Note: the PDK is modified. The flow below ran on ASAP7 with modified .lib files, in which the cells' delays, pin capacitances and power were randomly rescaled. The results are therefore not those of the original ASAP7. The other PDK files (.lef, .gds, wire RC) are unchanged.

## src/rtl/ram_arb_pkg.sv

```systemverilog
// rtl/ram_arb_pkg.sv - shared types for the data_ram arbiter
package ram_arb_pkg;

  typedef enum logic [1:0] {
    IDLE = 2'd0,
    GNT0 = 2'd1,
    GNT1 = 2'd2
  } arb_state_t;

  typedef enum logic {
    M0 = 1'b0,
    M1 = 1'b1
  } master_t;

  // A one-bit counter is still needed when LOCK_MAX is 1, so the width is never 0.
  function automatic int lock_cnt_width(input int lock_max);
    return (lock_max > 1) ? $clog2(lock_max) : 1;
  endfunction

endpackage

```

## src/rtl/ram_arbiter_if.sv

```systemverilog
// rtl/ram_arbiter_if.sv - M0/M1 request ports and the data_ram port of the arbiter
interface ram_arbiter_if #(
  parameter int AW = 32,
  parameter int DW = 32,
  parameter int SW = 4
);
  logic          m0_req;
  logic          m0_we;
  logic [SW-1:0] m0_sel;
  logic [AW-1:0] m0_addr;
  logic [DW-1:0] m0_wdata;
  logic [DW-1:0] m0_rdata;
  logic          m0_ack;
  logic          m0_stall;

  logic          m1_req;
  logic          m1_we;
  logic [SW-1:0] m1_sel;
  logic [AW-1:0] m1_addr;
  logic [DW-1:0] m1_wdata;
  logic [DW-1:0] m1_rdata;
  logic          m1_ack;
  logic          m1_lock;

  logic          ram_ce;
  logic          ram_we;
  logic [SW-1:0] ram_sel;
  logic [AW-1:0] ram_addr;
  logic [DW-1:0] ram_wdata;
  logic [DW-1:0] ram_rdata;

  modport slave (
    input  m0_req, m0_we, m0_sel, m0_addr, m0_wdata,
    output m0_rdata, m0_ack, m0_stall,
    input  m1_req, m1_we, m1_sel, m1_addr, m1_wdata, m1_lock,
    output m1_rdata, m1_ack,
    output ram_ce, ram_we, ram_sel, ram_addr, ram_wdata,
    input  ram_rdata
  );

  modport master (
    output m0_req, m0_we, m0_sel, m0_addr, m0_wdata,
    input  m0_rdata, m0_ack, m0_stall,
    output m1_req, m1_we, m1_sel, m1_addr, m1_wdata, m1_lock,
    input  m1_rdata, m1_ack,
    input  ram_ce, ram_we, ram_sel, ram_addr, ram_wdata,
    output ram_rdata
  );

endinterface

```

## src/rtl/ram_arb_pick.sv

```systemverilog
// rtl/ram_arb_pick.sv - grant selection for an idle arbiter
// ARB_ROUND_ROBIN_EN: simultaneous requests go to the master that was not served last.
module ram_arb_pick
  import ram_arb_pkg::*;
(
  input  logic    req0,
  input  logic    req1,
  input  master_t last,
  output master_t gnt,
  output logic    valid
);

`ifndef ARB_ROUND_ROBIN_EN
  logic unused_last;
  assign unused_last = last;
`endif

  always_comb begin
    valid = req0 | req1;
    gnt   = M0;
    if (req0 && req1) begin
`ifdef ARB_ROUND_ROBIN_EN
      gnt = (last == M0) ? M1 : M0;
`else
      gnt = M0;
`endif
    end else if (req1) begin
      gnt = M1;
    end
  end

endmodule

```

## src/rtl/ram_arbiter.sv

```systemverilog
// rtl/ram_arbiter.sv - shares the data_ram port between cpu (M0) and DMA (M1)
// ARB_ROUND_ROBIN_EN (in ram_arb_pick) switches simultaneous requests from M0 priority to round robin.
module ram_arbiter
  import ram_arb_pkg::*;
#(
  parameter int AW       = 32,
  parameter int DW       = 32,
  parameter int SW       = 4,
  parameter int LOCK_MAX = 16
) (
  input logic          clk,
  input logic          rst,
  ram_arbiter_if.slave bus
);

  localparam int LCW = lock_cnt_width(LOCK_MAX);
  localparam logic [LCW-1:0] LOCK_LAST = LCW'(LOCK_MAX - 1);

  arb_state_t    state;
  master_t       last;
  logic [LCW-1:0] lock_cnt;

  master_t       pick_gnt;
  logic          pick_valid;
  logic          acc0;
  logic          acc1;
  logic          mux_we;
  logic [SW-1:0] mux_sel;
  logic [AW-1:0] mux_addr;
  logic [DW-1:0] mux_wdata;

  ram_arb_pick u_pick (
    .req0  (bus.m0_req),
    .req1  (bus.m1_req),
    .last  (last),
    .gnt   (pick_gnt),
    .valid (pick_valid)
  );

  // A grant only turns into a ram access while its master still requests.
  always_comb begin
    acc0      = (state == GNT0) && bus.m0_req;
    acc1      = (state == GNT1) && bus.m1_req;
    mux_we    = 1'b0;
    mux_sel   = '0;
    mux_addr  = '0;
    mux_wdata = '0;
    if (acc0) begin
      mux_we    = bus.m0_we;
      mux_sel   = bus.m0_sel;
      mux_addr  = bus.m0_addr;
      mux_wdata = bus.m0_wdata;
    end else if (acc1) begin
      mux_we    = bus.m1_we;
      mux_sel   = bus.m1_sel;
      mux_addr  = bus.m1_addr;
      mux_wdata = bus.m1_wdata;
    end
  end

  assign bus.ram_ce    = acc0 | acc1;
  assign bus.ram_we    = mux_we;
  assign bus.ram_sel   = mux_sel;
  assign bus.ram_addr  = mux_addr;
  assign bus.ram_wdata = mux_wdata;
  assign bus.m0_ack    = acc0;
  assign bus.m1_ack    = acc1;
  assign bus.m0_rdata  = acc0 ? bus.ram_rdata : '0;
  assign bus.m1_rdata  = acc1 ? bus.ram_rdata : '0;
  assign bus.m0_stall  = bus.m0_req & ~acc0;

  always_ff @(posedge clk) begin
    if (rst) begin
      state    <= IDLE;
      last     <= M1;
      lock_cnt <= '0;
    end else begin
      case (state)
        IDLE: begin
          lock_cnt <= '0;
          if (pick_valid) begin
            state <= (pick_gnt == M0) ? GNT0 : GNT1;
          end
        end
        GNT0: begin
          if (acc0) begin
            last <= M0;
          end
          state <= IDLE;
        end
        GNT1: begin
          if (acc1) begin
            last <= M1;
          end
          // lock_cnt counts beats already taken, so LOCK_LAST marks the final allowed one.
          if (acc1 && bus.m1_lock && (lock_cnt < LOCK_LAST)) begin
            lock_cnt <= lock_cnt + 1'b1;
          end else begin
            state    <= IDLE;
            lock_cnt <= '0;
          end
        end
        default: begin
          state    <= IDLE;
          lock_cnt <= '0;
        end
      endcase
    end
  end

endmodule

```

## src/flat_wrapper.sv

```systemverilog
// flat-port wrapper written by rule: the top's interface ports become plain ports
module ram_arbiter_flat import ram_arb_pkg::*;
#(
  parameter int AW       = 32,
  parameter int DW       = 32,
  parameter int SW       = 4,
  parameter int LOCK_MAX = 16
)
  (clk, rst, bus_m0_req, bus_m0_we, bus_m0_sel, bus_m0_addr, bus_m0_wdata, bus_m0_rdata, bus_m0_ack, bus_m0_stall, bus_m1_req, bus_m1_we, bus_m1_sel, bus_m1_addr, bus_m1_wdata, bus_m1_lock, bus_m1_rdata, bus_m1_ack, bus_ram_ce, bus_ram_we, bus_ram_sel, bus_ram_addr, bus_ram_wdata, bus_ram_rdata);
  ram_arbiter_if #(.AW(AW), .DW(DW), .SW(SW)) bus_i ();
  input logic clk;
  input logic rst;
  input wire logic [$bits(bus_i.m0_req)-1:0] bus_m0_req;
  input wire logic [$bits(bus_i.m0_we)-1:0] bus_m0_we;
  input wire logic [$bits(bus_i.m0_sel)-1:0] bus_m0_sel;
  input wire logic [$bits(bus_i.m0_addr)-1:0] bus_m0_addr;
  input wire logic [$bits(bus_i.m0_wdata)-1:0] bus_m0_wdata;
  output wire logic [$bits(bus_i.m0_rdata)-1:0] bus_m0_rdata;
  output wire logic [$bits(bus_i.m0_ack)-1:0] bus_m0_ack;
  output wire logic [$bits(bus_i.m0_stall)-1:0] bus_m0_stall;
  input wire logic [$bits(bus_i.m1_req)-1:0] bus_m1_req;
  input wire logic [$bits(bus_i.m1_we)-1:0] bus_m1_we;
  input wire logic [$bits(bus_i.m1_sel)-1:0] bus_m1_sel;
  input wire logic [$bits(bus_i.m1_addr)-1:0] bus_m1_addr;
  input wire logic [$bits(bus_i.m1_wdata)-1:0] bus_m1_wdata;
  input wire logic [$bits(bus_i.m1_lock)-1:0] bus_m1_lock;
  output wire logic [$bits(bus_i.m1_rdata)-1:0] bus_m1_rdata;
  output wire logic [$bits(bus_i.m1_ack)-1:0] bus_m1_ack;
  output wire logic [$bits(bus_i.ram_ce)-1:0] bus_ram_ce;
  output wire logic [$bits(bus_i.ram_we)-1:0] bus_ram_we;
  output wire logic [$bits(bus_i.ram_sel)-1:0] bus_ram_sel;
  output wire logic [$bits(bus_i.ram_addr)-1:0] bus_ram_addr;
  output wire logic [$bits(bus_i.ram_wdata)-1:0] bus_ram_wdata;
  input wire logic [$bits(bus_i.ram_rdata)-1:0] bus_ram_rdata;
  assign bus_i.m0_req = bus_m0_req;
  assign bus_i.m0_we = bus_m0_we;
  assign bus_i.m0_sel = bus_m0_sel;
  assign bus_i.m0_addr = bus_m0_addr;
  assign bus_i.m0_wdata = bus_m0_wdata;
  assign bus_m0_rdata = bus_i.m0_rdata;
  assign bus_m0_ack = bus_i.m0_ack;
  assign bus_m0_stall = bus_i.m0_stall;
  assign bus_i.m1_req = bus_m1_req;
  assign bus_i.m1_we = bus_m1_we;
  assign bus_i.m1_sel = bus_m1_sel;
  assign bus_i.m1_addr = bus_m1_addr;
  assign bus_i.m1_wdata = bus_m1_wdata;
  assign bus_i.m1_lock = bus_m1_lock;
  assign bus_m1_rdata = bus_i.m1_rdata;
  assign bus_m1_ack = bus_i.m1_ack;
  assign bus_ram_ce = bus_i.ram_ce;
  assign bus_ram_we = bus_i.ram_we;
  assign bus_ram_sel = bus_i.ram_sel;
  assign bus_ram_addr = bus_i.ram_addr;
  assign bus_ram_wdata = bus_i.ram_wdata;
  assign bus_i.ram_rdata = bus_ram_rdata;
  ram_arbiter #(.AW(AW), .DW(DW), .SW(SW), .LOCK_MAX(LOCK_MAX)) u_core (.clk(clk), .rst(rst), .bus(bus_i));
endmodule
```

## config.mk

```make
export PLATFORM = asap7
export DESIGN_NAME = ram_arbiter_flat
export DESIGN_NICKNAME = d
export VERILOG_FILES = /design/src/rtl/ram_arb_pkg.sv /design/src/rtl/ram_arbiter_if.sv /design/src/rtl/ram_arb_pick.sv /design/src/rtl/ram_arbiter.sv /design/src/flat_wrapper.sv
export SDC_FILE = /design/constraint.sdc
export NUM_CORES = 1
export LEC_CHECK = 0
export ABC_AREA = 1
export BUFFER_PORTS_ARGS = -buffer_cell BUFx3_ASAP7_75t_R
export CORE_ASPECT_RATIO = 0.7
export CORE_MARGIN = 0.75
export CORE_UTILIZATION = 33
export CORNER = WC
export DETAILED_ROUTE_END_ITERATION = 16
export PLACE_DENSITY_LB_ADDON = 0.3
export SLEW_MARGIN = 0
export SYNTH_ARGS = -nofsm -noshare
export SYNTH_HDL_FRONTEND = slang
export SYNTH_SLANG_ARGS = --single-unit
export WC_NLDM_LIB_FILES = /design/modified/asap7sc7p5t_AO_RVT_SS_nldm_211120.lib /design/modified/asap7sc7p5t_INVBUF_RVT_SS_nldm_220122.lib /design/modified/asap7sc7p5t_OA_RVT_SS_nldm_211120.lib /design/modified/asap7sc7p5t_SIMPLE_RVT_SS_nldm_211120.lib /design/modified/asap7sc7p5t_SEQ_RVT_SS_nldm_220123.lib
```

## constraint.sdc

```tcl
# times in ps, capacitances in fF
create_clock -name clk -period 290 [get_ports clk]
set_input_delay 29 -clock clk [delete_from_list [all_inputs] [get_ports clk]]
set_output_delay 29 -clock clk [all_outputs]
set_load 1 [all_outputs]
```

## asap7_excerpts/config.mk

```make
# Excerpt of asap7/config.mk
# The design's config.mk overrides what is set with ?=.
export DONT_USE_CELLS          = *x1p*_ASAP7* *xp*_ASAP7*
export DONT_USE_CELLS          += SDF* ICG*
export IO_PLACER_H             ?= M4
export IO_PLACER_V             ?= M5
export MIN_ROUTING_LAYER       ?= M2
export MIN_CLK_ROUTING_LAYER   ?= M4
export MAX_ROUTING_LAYER       ?= M7
```

## asap7_excerpts/tech.lef

```lef
# Excerpt of asap7/lef/asap7_tech_1x_201209.lef
LAYER M2
  TYPE ROUTING ;
  DIRECTION HORIZONTAL ;
  WIDTH 0.018 ;
  PITCH 0.045 0.036 ;
END M2
LAYER M3
  TYPE ROUTING ;
  DIRECTION VERTICAL ;
  PITCH 0.036 ;
  WIDTH 0.018 ;
END M3
LAYER M4
  TYPE ROUTING ;
  DIRECTION HORIZONTAL ;
  PITCH 0.048 ;
  WIDTH 0.024 ;
END M4
LAYER M5
  TYPE ROUTING ;
  DIRECTION VERTICAL ;
  PITCH 0.048 ;
  WIDTH 0.024 ;
END M5
LAYER M6
  TYPE ROUTING ;
  DIRECTION HORIZONTAL ;
  PITCH 0.064 ;
  WIDTH 0.032 ;
END M6
LAYER M7
  TYPE ROUTING ;
  DIRECTION VERTICAL ;
  PITCH 0.064 ;
  WIDTH 0.032 ;
  TYPE ROUTING ;
  DIRECTION VERTICAL ;
END M7
# Excerpt of asap7/lef/asap7sc7p5t_28_R_1x_220121a.lef
SITE asap7sc7p5t
  CLASS CORE ;
  SIZE 0.054 BY 0.270 ;
END asap7sc7p5t
```

## asap7_excerpts/setRC.tcl

```tcl
# Excerpt of asap7/setRC.tcl
# Resistance in kohm and capacitance in fF, per um of wire. Final timing uses extracted values instead.
set_layer_rc -layer M2 -resistance 4.62311E-02 -capacitance 1.84542E-01
set_layer_rc -layer M3 -resistance 3.63251E-02 -capacitance 1.53955E-01
set_layer_rc -layer M4 -resistance 2.03083E-02 -capacitance 1.89434E-01
set_layer_rc -layer M5 -resistance 1.93005E-02 -capacitance 1.71593E-01
set_layer_rc -layer M6 -resistance 1.18619E-02 -capacitance 1.76146E-01
set_layer_rc -layer M7 -resistance 1.25311E-02 -capacitance 1.47030E-01
set_wire_rc -signal -resistance 3.23151E-02 -capacitance 1.73323E-01
set_wire_rc -clock -resistance 5.13971E-02 -capacitance 1.44549E-01
```

## asap7_excerpts/modified/cells.lib

```liberty
/* modified .lib (not the original values) */
/* Excerpt of the modified library that the flow read. Cells: for some kinds of gate, the type with
   the most instances after synthesis. It also covers part of the worst setup path after layout.
   Some of that path's arcs have their delay table, with only the index points near the path's slews
   and loads. Of an arc's conditions, only those that set its delay on the path are kept. Further
   tables are examples, with their first few index points only. Units and nominal conditions, the
   same in each file, are given once. Everything else is left out. */
/* /design/modified/asap7sc7p5t_AO_RVT_SS_nldm_211120.lib (modified) */
library (asap7sc7p5t_AO_RVT_SS_nldm_211120) {
  delay_model : table_lookup;
  capacitive_load_unit (1,ff);
  leakage_power_unit : "1pW";
  time_unit : "1ps";
  voltage_unit : "1V";
  nom_voltage : 0.63;
  lu_table_template (delay_template_7x7_x1) {
    variable_1 : input_net_transition;
    variable_2 : total_output_net_capacitance;
  }
  power_lut_template (power_template_7x7_x1) {
    variable_1 : input_transition_time;
    variable_2 : total_output_net_capacitance;
  }
  cell (AO32x1_ASAP7_75t_R) {
    area : 0.11664;
    leakage_power () {
      value : 1169.94;
    }
    pin (Y) {
      direction : output;
      function : "(A1 * A2 * A3) + (B1 * B2)";
      timing () {
        related_pin : "A3";
        timing_sense : positive_unate;
        timing_type : combinational;
        when : "(A1 * A2 * B1 * !B2)";
        cell_fall (delay_template_7x7_x1) {
          index_1 ("20, 40");
          index_2 ("0.72, 1.44, 2.88");
          values ( \
            "40.7229, 45.1676, 52.5453", \
            "44.9434, 49.3934, 56.7588" \
          );
        }
      }
      internal_power () {
        related_pin : "B2";
        when : "(!A1 * !A2 * !A3 * B1)";
        rise_power (power_template_7x7_x1) {
          index_1 ("5, 10");
          index_2 ("0.72, 1.44");
          values ( \
            "0.0481857, 0.0496725", \
            "0.0473644, 0.0489131" \
          );
        }
      }
    }
    pin (A1) {
      direction : input;
      capacitance : 0.41561;
    }
    pin (A2) {
      direction : input;
      capacitance : 0.34074;
    }
    pin (A3) {
      direction : input;
      capacitance : 0.383727;
    }
    pin (B1) {
      direction : input;
      capacitance : 0.369699;
    }
    pin (B2) {
      direction : input;
      capacitance : 0.332054;
    }
  }
}
/* /design/modified/asap7sc7p5t_INVBUF_RVT_SS_nldm_220122.lib (modified) */
library (asap7sc7p5t_INVBUF_RVT_SS_nldm_211120) {
  lu_table_template (delay_template_7x7_x1) {
    variable_1 : input_net_transition;
    variable_2 : total_output_net_capacitance;
  }
  power_lut_template (power_template_7x7_x1) {
    variable_1 : input_transition_time;
    variable_2 : total_output_net_capacitance;
  }
  cell (BUFx2_ASAP7_75t_R) {
    area : 0.0729;
    leakage_power () {
      value : 1414.43;
    }
    pin (Y) {
      direction : output;
      function : "A";
      internal_power () {
        related_pin : "A";
        rise_power (power_template_7x7_x1) {
          index_1 ("5, 10");
          index_2 ("1.44, 2.88, 5.76");
          values ( \
            "0.135565, 0.141739, 0.146571", \
            "0.133691, 0.139658, 0.144542" \
          );
        }
      }
    }
    pin (A) {
      direction : input;
      capacitance : 0.45585;
    }
  }
  cell (BUFx3_ASAP7_75t_R) {
    area : 0.08748;
    pin (Y) {
      direction : output;
      function : "A";
      timing () {
        related_pin : "A";
        timing_sense : positive_unate;
        timing_type : combinational;
        cell_fall (delay_template_7x7_x1) {
          index_1 ("10, 20");
          index_2 ("1.44, 2.88, 5.76");
          values ( \
            "26.9606, 30.4149, 36.168", \
            "30.6881, 34.1458, 39.913" \
          );
        }
      }
    }
    pin (A) {
      direction : input;
      capacitance : 0.528936;
    }
  }
  cell (BUFx6f_ASAP7_75t_R) {
    area : 0.1458;
    pin (Y) {
      direction : output;
      function : "A";
      timing () {
        related_pin : "A";
        timing_sense : positive_unate;
        timing_type : combinational;
        cell_fall (delay_template_7x7_x1) {
          index_1 ("10, 20, 40");
          index_2 ("2.88, 5.76, 11.52");
          values ( \
            "25.8316, 29.216, 34.9113", \
            "29.3844, 32.8364, 38.5949", \
            "36.4026, 39.8781, 45.6064" \
          );
        }
      }
    }
    pin (A) {
      direction : input;
      capacitance : 1.00732;
    }
  }
  cell (INVx1_ASAP7_75t_R) {
    area : 0.04374;
    leakage_power () {
      value : 289.935;
    }
    pin (Y) {
      direction : output;
      function : "!A";
    }
    pin (A) {
      direction : input;
      capacitance : 0.509314;
    }
  }
  cell (INVx2_ASAP7_75t_R) {
    area : 0.05832;
    pin (Y) {
      direction : output;
      function : "!A";
      timing () {
        related_pin : "A";
        timing_sense : negative_unate;
        timing_type : combinational;
        cell_fall (delay_template_7x7_x1) {
          index_1 ("40, 80");
          index_2 ("1.44, 2.88, 5.76");
          values ( \
            "17.2582, 23.0609, 31.8252", \
            "23.2973, 31.5432, 43.7396" \
          );
        }
      }
    }
    pin (A) {
      direction : input;
      capacitance : 0.976237;
    }
  }
  cell (INVx6_ASAP7_75t_R) {
    area : 0.11664;
    pin (Y) {
      direction : output;
      function : "!A";
      timing () {
        related_pin : "A";
        timing_sense : negative_unate;
        timing_type : combinational;
        cell_fall (delay_template_7x7_x1) {
          index_1 ("20, 40, 80, 160");
          index_2 ("5.76, 11.52, 23.04");
          values ( \
            "14.4963, 19.515, 29.0049", \
            "19.6652, 26.5203, 36.9066", \
            "26.4562, 36.2819, 50.434", \
            "35.6887, 49.5841, 69.5737" \
          );
        }
      }
    }
    pin (A) {
      direction : input;
      capacitance : 2.84408;
    }
  }
}
/* /design/modified/asap7sc7p5t_OA_RVT_SS_nldm_211120.lib (modified) */
library (asap7sc7p5t_OA_RVT_SS_nldm_211120) {
  lu_table_template (delay_template_7x7_x1) {
    variable_1 : input_net_transition;
    variable_2 : total_output_net_capacitance;
  }
  cell (OAI21x1_ASAP7_75t_R) {
    area : 0.11664;
    leakage_power () {
      value : 992.789;
    }
    pin (Y) {
      direction : output;
      function : "(!A1 * !A2) + (!B)";
      timing () {
        related_pin : "A1";
        timing_sense : negative_unate;
        timing_type : combinational;
        cell_rise (delay_template_7x7_x1) {
          index_1 ("5, 10, 20");
          index_2 ("0.72, 1.44, 2.88");
          values ( \
            "14.6587, 19.1947, 28.1272", \
            "16.0272, 20.5416, 29.5383", \
            "18.9619, 23.4877, 32.5009" \
          );
        }
      }
    }
    pin (A1) {
      direction : input;
      capacitance : 1.18248;
    }
    pin (A2) {
      direction : input;
      capacitance : 1.00552;
    }
    pin (B) {
      direction : input;
      capacitance : 1.34269;
    }
  }
}
/* /design/modified/asap7sc7p5t_SIMPLE_RVT_SS_nldm_211120.lib (modified) */
library (asap7sc7p5t_SIMPLE_RVT_SS_nldm_211120) {
  lu_table_template (delay_template_7x7_x1) {
    variable_1 : input_net_transition;
    variable_2 : total_output_net_capacitance;
  }
  power_lut_template (power_template_7x7_x1) {
    variable_1 : input_transition_time;
    variable_2 : total_output_net_capacitance;
  }
  cell (AND2x2_ASAP7_75t_R) {
    area : 0.08748;
    leakage_power () {
      value : 1061.48;
    }
    pin (Y) {
      direction : output;
      function : "(A * B)";
      timing () {
        related_pin : "A";
        timing_sense : positive_unate;
        timing_type : combinational;
        cell_rise (delay_template_7x7_x1) {
          index_1 ("5, 10, 20");
          index_2 ("1.44, 2.88");
          values ( \
            "30.8814, 37.0735", \
            "32.4376, 38.6267", \
            "35.2965, 41.4662" \
          );
        }
      }
      internal_power () {
        related_pin : "B";
        rise_power (power_template_7x7_x1) {
          index_1 ("5, 10, 20");
          index_2 ("1.44, 2.88");
          values ( \
            "0.0916397, 0.0956327", \
            "0.090519, 0.0942473", \
            "0.0881753, 0.0916285" \
          );
        }
      }
    }
    pin (A) {
      direction : input;
      capacitance : 0.469871;
    }
    pin (B) {
      direction : input;
      capacitance : 0.514907;
    }
  }
  cell (NAND2x1_ASAP7_75t_R) {
    area : 0.08748;
    leakage_power () {
      value : 622.139;
    }
    pin (Y) {
      direction : output;
      function : "(!A) + (!B)";
    }
    pin (A) {
      direction : input;
      capacitance : 0.73067;
    }
    pin (B) {
      direction : input;
      capacitance : 0.730311;
    }
  }
  cell (NAND2x2_ASAP7_75t_R) {
    area : 0.1458;
    pin (Y) {
      direction : output;
      function : "(!A) + (!B)";
      timing () {
        related_pin : "B";
        timing_sense : negative_unate;
        timing_type : combinational;
        cell_rise (delay_template_7x7_x1) {
          index_1 ("20, 40");
          index_2 ("2.88, 5.76, 11.52");
          values ( \
            "19.5715, 27.9233, 44.1842", \
            "25.7324, 34.3518, 50.5208" \
          );
        }
      }
    }
    pin (A) {
      direction : input;
      capacitance : 1.41506;
    }
    pin (B) {
      direction : input;
      capacitance : 1.50965;
    }
  }
  cell (NOR3x1_ASAP7_75t_R) {
    area : 0.16038;
    leakage_power () {
      value : 1299.92;
    }
    pin (Y) {
      direction : output;
      function : "(!A * !B * !C)";
      timing () {
        related_pin : "A";
        timing_sense : negative_unate;
        timing_type : combinational;
        cell_rise (delay_template_7x7_x1) {
          index_1 ("5, 10");
          index_2 ("0.72, 1.44, 2.88");
          values ( \
            "14.1742, 19.0858, 28.6366", \
            "15.2612, 20.2261, 29.8286" \
          );
        }
      }
    }
    pin (A) {
      direction : input;
      capacitance : 1.37268;
    }
    pin (B) {
      direction : input;
      capacitance : 1.33061;
    }
    pin (C) {
      direction : input;
      capacitance : 1.28053;
    }
  }
  cell (OR4x1_ASAP7_75t_R) {
    area : 0.10206;
    leakage_power () {
      value : 588.781;
    }
    pin (Y) {
      direction : output;
      function : "(A) + (B) + (C) + (D)";
      timing () {
        related_pin : "A";
        timing_sense : positive_unate;
        timing_type : combinational;
        cell_rise (delay_template_7x7_x1) {
          index_1 ("5, 10, 20");
          index_2 ("0.72, 1.44");
          values ( \
            "21.8465, 27.3767", \
            "23.9702, 29.5015", \
            "27.9772, 33.52" \
          );
        }
      }
    }
    pin (A) {
      direction : input;
      capacitance : 0.47089;
    }
    pin (B) {
      direction : input;
      capacitance : 0.433398;
    }
    pin (C) {
      direction : input;
      capacitance : 0.429975;
    }
    pin (D) {
      direction : input;
      capacitance : 0.446204;
    }
  }
}
/* /design/modified/asap7sc7p5t_SEQ_RVT_SS_nldm_220123.lib (modified) */
library (asap7sc7p5t_SEQ_RVT_SS_nldm_220123) {
  lu_table_template (delay_template_7x7) {
    variable_1 : input_net_transition;
    variable_2 : total_output_net_capacitance;
  }
  cell (DFFHQNx1_ASAP7_75t_R) {
    area : 0.2916;
    leakage_power () {
      value : 1888.94;
    }
    pin (QN) {
      direction : output;
      function : "IQN";
      timing () {
        related_pin : "CLK";
        timing_sense : non_unate;
        timing_type : rising_edge;
        cell_rise (delay_template_7x7) {
          index_1 ("10, 20, 40");
          index_2 ("1.44, 2.88, 5.76, 11.52");
          values ( \
            "49.352, 57.2383, 70.5361, 94.4773", \
            "51.6674, 59.5508, 72.8538, 96.79", \
            "55.9503, 63.8335, 77.1341, 101.073" \
          );
        }
      }
    }
    pin (CLK) {
      direction : input;
      capacitance : 0.428772;
    }
    pin (D) {
      direction : input;
      capacitance : 0.503737;
    }
    ff (IQN,IQNN) {
      clocked_on : "CLK";
      next_state : "!D";
    }
  }
}
```

The following results are with the modified .lib, not the original.
Cells and area after synthesis, for the excerpt's cell types
instances and area
  cell              count  area (sq um)
  AO32x1            69     8.048
  BUFx2             67     4.884
  AND2x2            33     2.887
  BUFx3             30     2.624
  INVx1             8      0.350
  DFFHQNx1          6      1.750
  NAND2x1           6      0.525
  NAND2x2           2      0.292
  NOR3x1            1      0.160
  BUFx6f            1      0.146
  OAI21x1           1      0.117
  OR4x1             1      0.102
  INVx2             1      0.058
  other types (11)  52     5.701
  total             278    27.644

Worst setup path after layout, arc by arc
With extracted wires. A load is pins plus wire; the timer also models wire resistance, so a delay can differ from the table's value at that load.

start of the path
  path type = register -> output
  launch clock arrival = 64.3 ps

arc by arc
  cell      arc      edge in and out  wire delay to the input (ps)  slew at the input (ps)  output load (fF)  arc delay (ps)
  DFFHQNx1  CLK->QN  rise->rise       0.0                           16.5                    3.35              60.8
  INVx2     A->Y     rise->fall       0.3                           41.9                    2.69              22.6
  NAND2x2   B->Y     fall->rise       0.3                           23.9                    5.59              28.5
  INVx6     A->Y     rise->fall       0.4                           47.6                    8.69              24.4
  BUFx6f    A->Y     fall->fall       0.6                           27.8                    9.82              39.3
  AO32x1    A3->Y    fall->fall       0.9                           25.7                    0.68              41.6
  BUFx3     A->Y     fall->fall       0.1                           15.1                    1.32              28.5

end of the path
  arrival = 312.7 ps
  required time = 261.0 ps
  slack = -51.7 ps

The following results are with the modified .lib, not the original.
==> metrics.yaml <==
status:
  status: "complete, but fails checks"
  failed_checks: "setup timing"
worst_setup_path:
  reg2reg_to: "u_core.lock_cnt[3]"
  crit_fanout: 18
  start_kind: "flop"
  reg2reg_depth: 7
  cp_top_family: "buffers and inverters"
  crit_type: "reg -> out"
  required_ps: 261
  cp.arrival_ps: 313
  path_buf_inv: 4
  reg2reg_slack_ps: 53
  cpPeakStageDelay_ps: 61
  endpoint_kind: "output pin"
  reg2reg_from: "u_core.state[0]"
  crit_chain: "INVx2 -> NAND2x2 -> INVx6 -> BUFx6f -> AO32x1 -> BUFx3"
  cp_slowest_cell: "DFFHQNx1"
timing:
  fmax_mhz: 2930
  rsz0062_at_grt: "yes"
  finalSetupViolations: 137
  hold_viol_final: 0
  fin_crit_ps: 342
  finalCritPeriodShare_pct: 118
  slew_viol_final: 0
  worst_slew_margin_rel_pct: 74.9
  worstMarginPinSlew_ps: 80.4
  fin_skew_ps: 1.20
  setup_ws_ps: -51.7
drt:
  post_drt_wl_per_cell_um: 2.15
  routed_via_density: 6.89
  drc: 0
  m3WireLength_um: 491
  num_vias: 3893
  drt_wl_total_mm: 1.21
  drt-initial-drc-count: 134
  ant_nets: 0
  wl_m4_um: 220
  m2_length_um: 369
  first_pass_iters: 3
floorplan:
  die_area_um2: 114
  die_x_um: 12.4
  coreArea_um2: 82.5
  placementRows: 28
  initial_core_util_pct: 33.5
  dieHeight_um: 9.16
  io_pins: 312
placed_design:
  gp_congestion: 0.584
  dp_hpwl_um: 992
  port_buffers: 311
  dpl_worst_slack_ps: 4.97
power_and_ir_drop:
  power.static_leakage_uw: 0.730
  p_comb_share_pct: 73.4
  p_per_area_mw_per_mm2: 2620
  p_int_uw: 93.7
  switchingPower_uw: 40.7
  vdd_drop_max_mv: 1.07
  fin_total_pwr_uw: 135
  switching_share_pct: 30.1
  clockPowerShare_pct: 14.9
  p_seq_share_pct: 11.7
clock_tree:
  cts_max_level: 1
  cts_num_sinks: 6
  clk_latency_ps: 64
  clk_pin_slew_ps: 17
  cts_setup_buffers: 0
  cts_tree: "built"
  clock_path_buffers: 2
  cts_root_buf: "BUFx4"
  cts_made_buffers: 3
global_routing:
  grt_pass1_vias: 3701
  use_m3_pct: 20.5
  grt_pass1_wl_mm: 1.75
  grt_start_max_net_pins: 45
  grtUsagem4_pct: 7.55
  grt_remaining_overflow: 0
  grt_busiest_layer: "M2"
  track_usage_pct: 11.7
  m2_usage_pct: 22.6
synthesis:
  netlist.area_leader.share_pct: 29.1
  async_flop_share_pct: 0
  yosysTopAreaCell: "AO32x1"
  yosysUniqueCellTypes: 24
  syn-cell-area_um2: 27.6
  ys_seq_area_share_pct: 6.33
  ys_top_cells_by_count: "AO32x1, BUFx2, AND2x2"
  yosysMostFrequentCell: "AO32x1"
  yosys-top-cells-area: "AO32x1, BUFx2, AND2x2"
  synth_seq_cells: 6
  ys.warnings.count: 1
  syn_nets: 453
  synth_ff_type: "DFFHQNx1"
  syn_inst: 278
  avgSynthCellArea_um2: 0.0994
job:
  max_cap_viol_count: 0
min_path:
  hold_depth: 3
  hp-class: "in -> reg"
  min_to: "u_core.lock_cnt[0]"
  hold_path.startpoint: "bus_m1_lock"
cells_and_area:
  final_nets: 686
  layout-drive-gt1-share_pct: 73.1
  areaGrowthSynthToFinish_pct: 86.3
  diodes: 0
[cells by family after synthesis]
| family | Yosys count | share of synthesized area, % |
|---|---|---|
| buffers and inverters | 113 | 33.6 |
| AND/OR/NAND/NOR | 79 | 26.3 |
| flip-flops | 6 | 6.33 |
| AO/OA/AOI/OAI | 80 | 33.8 |
[layout make-up]
| class | count | area (µm²) |
|---|---|---|
| clock buffer | 3 | 0.306 |
| fill | 457 | 31.0 |
| inverter | 10 | 0.525 |
| multi-input combinational | 159 | 16.7 |
| sequential | 6 | 1.75 |
| tap | 56 | 1.63 |
| timing repair buffer | 330 | 30.6 |
| timing repair inverter | 1 | 0.0875 |
[state kept, by name (all words and copies together), names as in the netlist]
register and flops:
u_core.lock_cnt 4, u_core.state 2
[per-layer routing]
metal | part of all wire, % | up-vias
M1 | - | 1441
M3 | 41 | 448
M6 | 0 | 0
M5 | 11 | 0
M4 | 18 | 165
M7 | 0 | -
M2 | 30 | 1839
[how the worst max path moves through the flow]
| stage | startpoint | endpoint | slack, ps | depth (start not counted) |
|---|---|---|---|---|
| after floorplan | u_core.state[0] | bus_ram_wdata[10] | 10 | 6 |
| final | u_core.state[0] | bus_ram_addr[26] | -52 | 6 |
| after detailed placement | u_core.state[0] | bus_m0_rdata[21] | 5 | 6 |
| after CTS | u_core.state[0] | bus_ram_addr[14] | -46 | 5 |
| after global routing | u_core.state[0] | bus_ram_addr[30] | -62 | 6 |
| after global placement | u_core.state[0] | bus_m0_rdata[31] | 13 | 6 |
[tightest hold or removal path, cell delays in order]
cell     delay (ps)
BUFx3            23
NAND2x1          19
AOI21x1          12
[stage by stage]
| stage | hold WS [ps] | util [%] | std cells | TNS (ps) | cell area [µm²] |
|---|---|---|---|---|---|
| after floorplan | 24.6 | - | 278 | 0 | 27.6 |
| after global placement | 53.3 | 59.8 | 555 | 0 | 49.3 |
| after detailed placement | 53.5 | 59.8 | 555 | 0 | 49.3 |
| after CTS | 6.93 | 61.6 | 561 | -5497 | 50.8 |
| after global routing | 8.94 | 62.5 | 565 | -7297 | 51.5 |
| final | 7.13 | 62.5 | 565 | -5879 | 51.5 |
[repair_timing]
action                                 4_1_cts  5_1_grt
gates resized for setup                     17        8
pin swaps                                   17        8
setup endpoints to repair                  136      137
cloned                                       2        4
hold buffers                                 1        0
endpoints found under the hold margin        2        0
[power groups by stage]
stage	sequential (µW)	clock [µW]	combinational, µW
2_1_floorplan	15.9	0	40.9
3_3_place_gp	16.1	0	91.7
3_5_place_dp	16.2	0	92.4
4_1_cts	15.8	20.7	96.8
5_1_grt	15.8	21.6	103
6_report	15.8	20.2	99.2
[layout by cell type (no fill, tap or decap), drive strengths merged]
cell	synthesis	layout
INV	10	11
NOR2	2	2
NOR3	1	1
AO21	4	4
NAND2	8	8
AO32	69	69
OR4	1	1
AOI211	2	2
DFFHQN	6	6
AND2	33	33
AND4	1	1
AOI21	4	4
AND3	32	32
OAI21	1	1
NAND3	1	1
BUF	103	333
(Power assumes the default switching activity.)
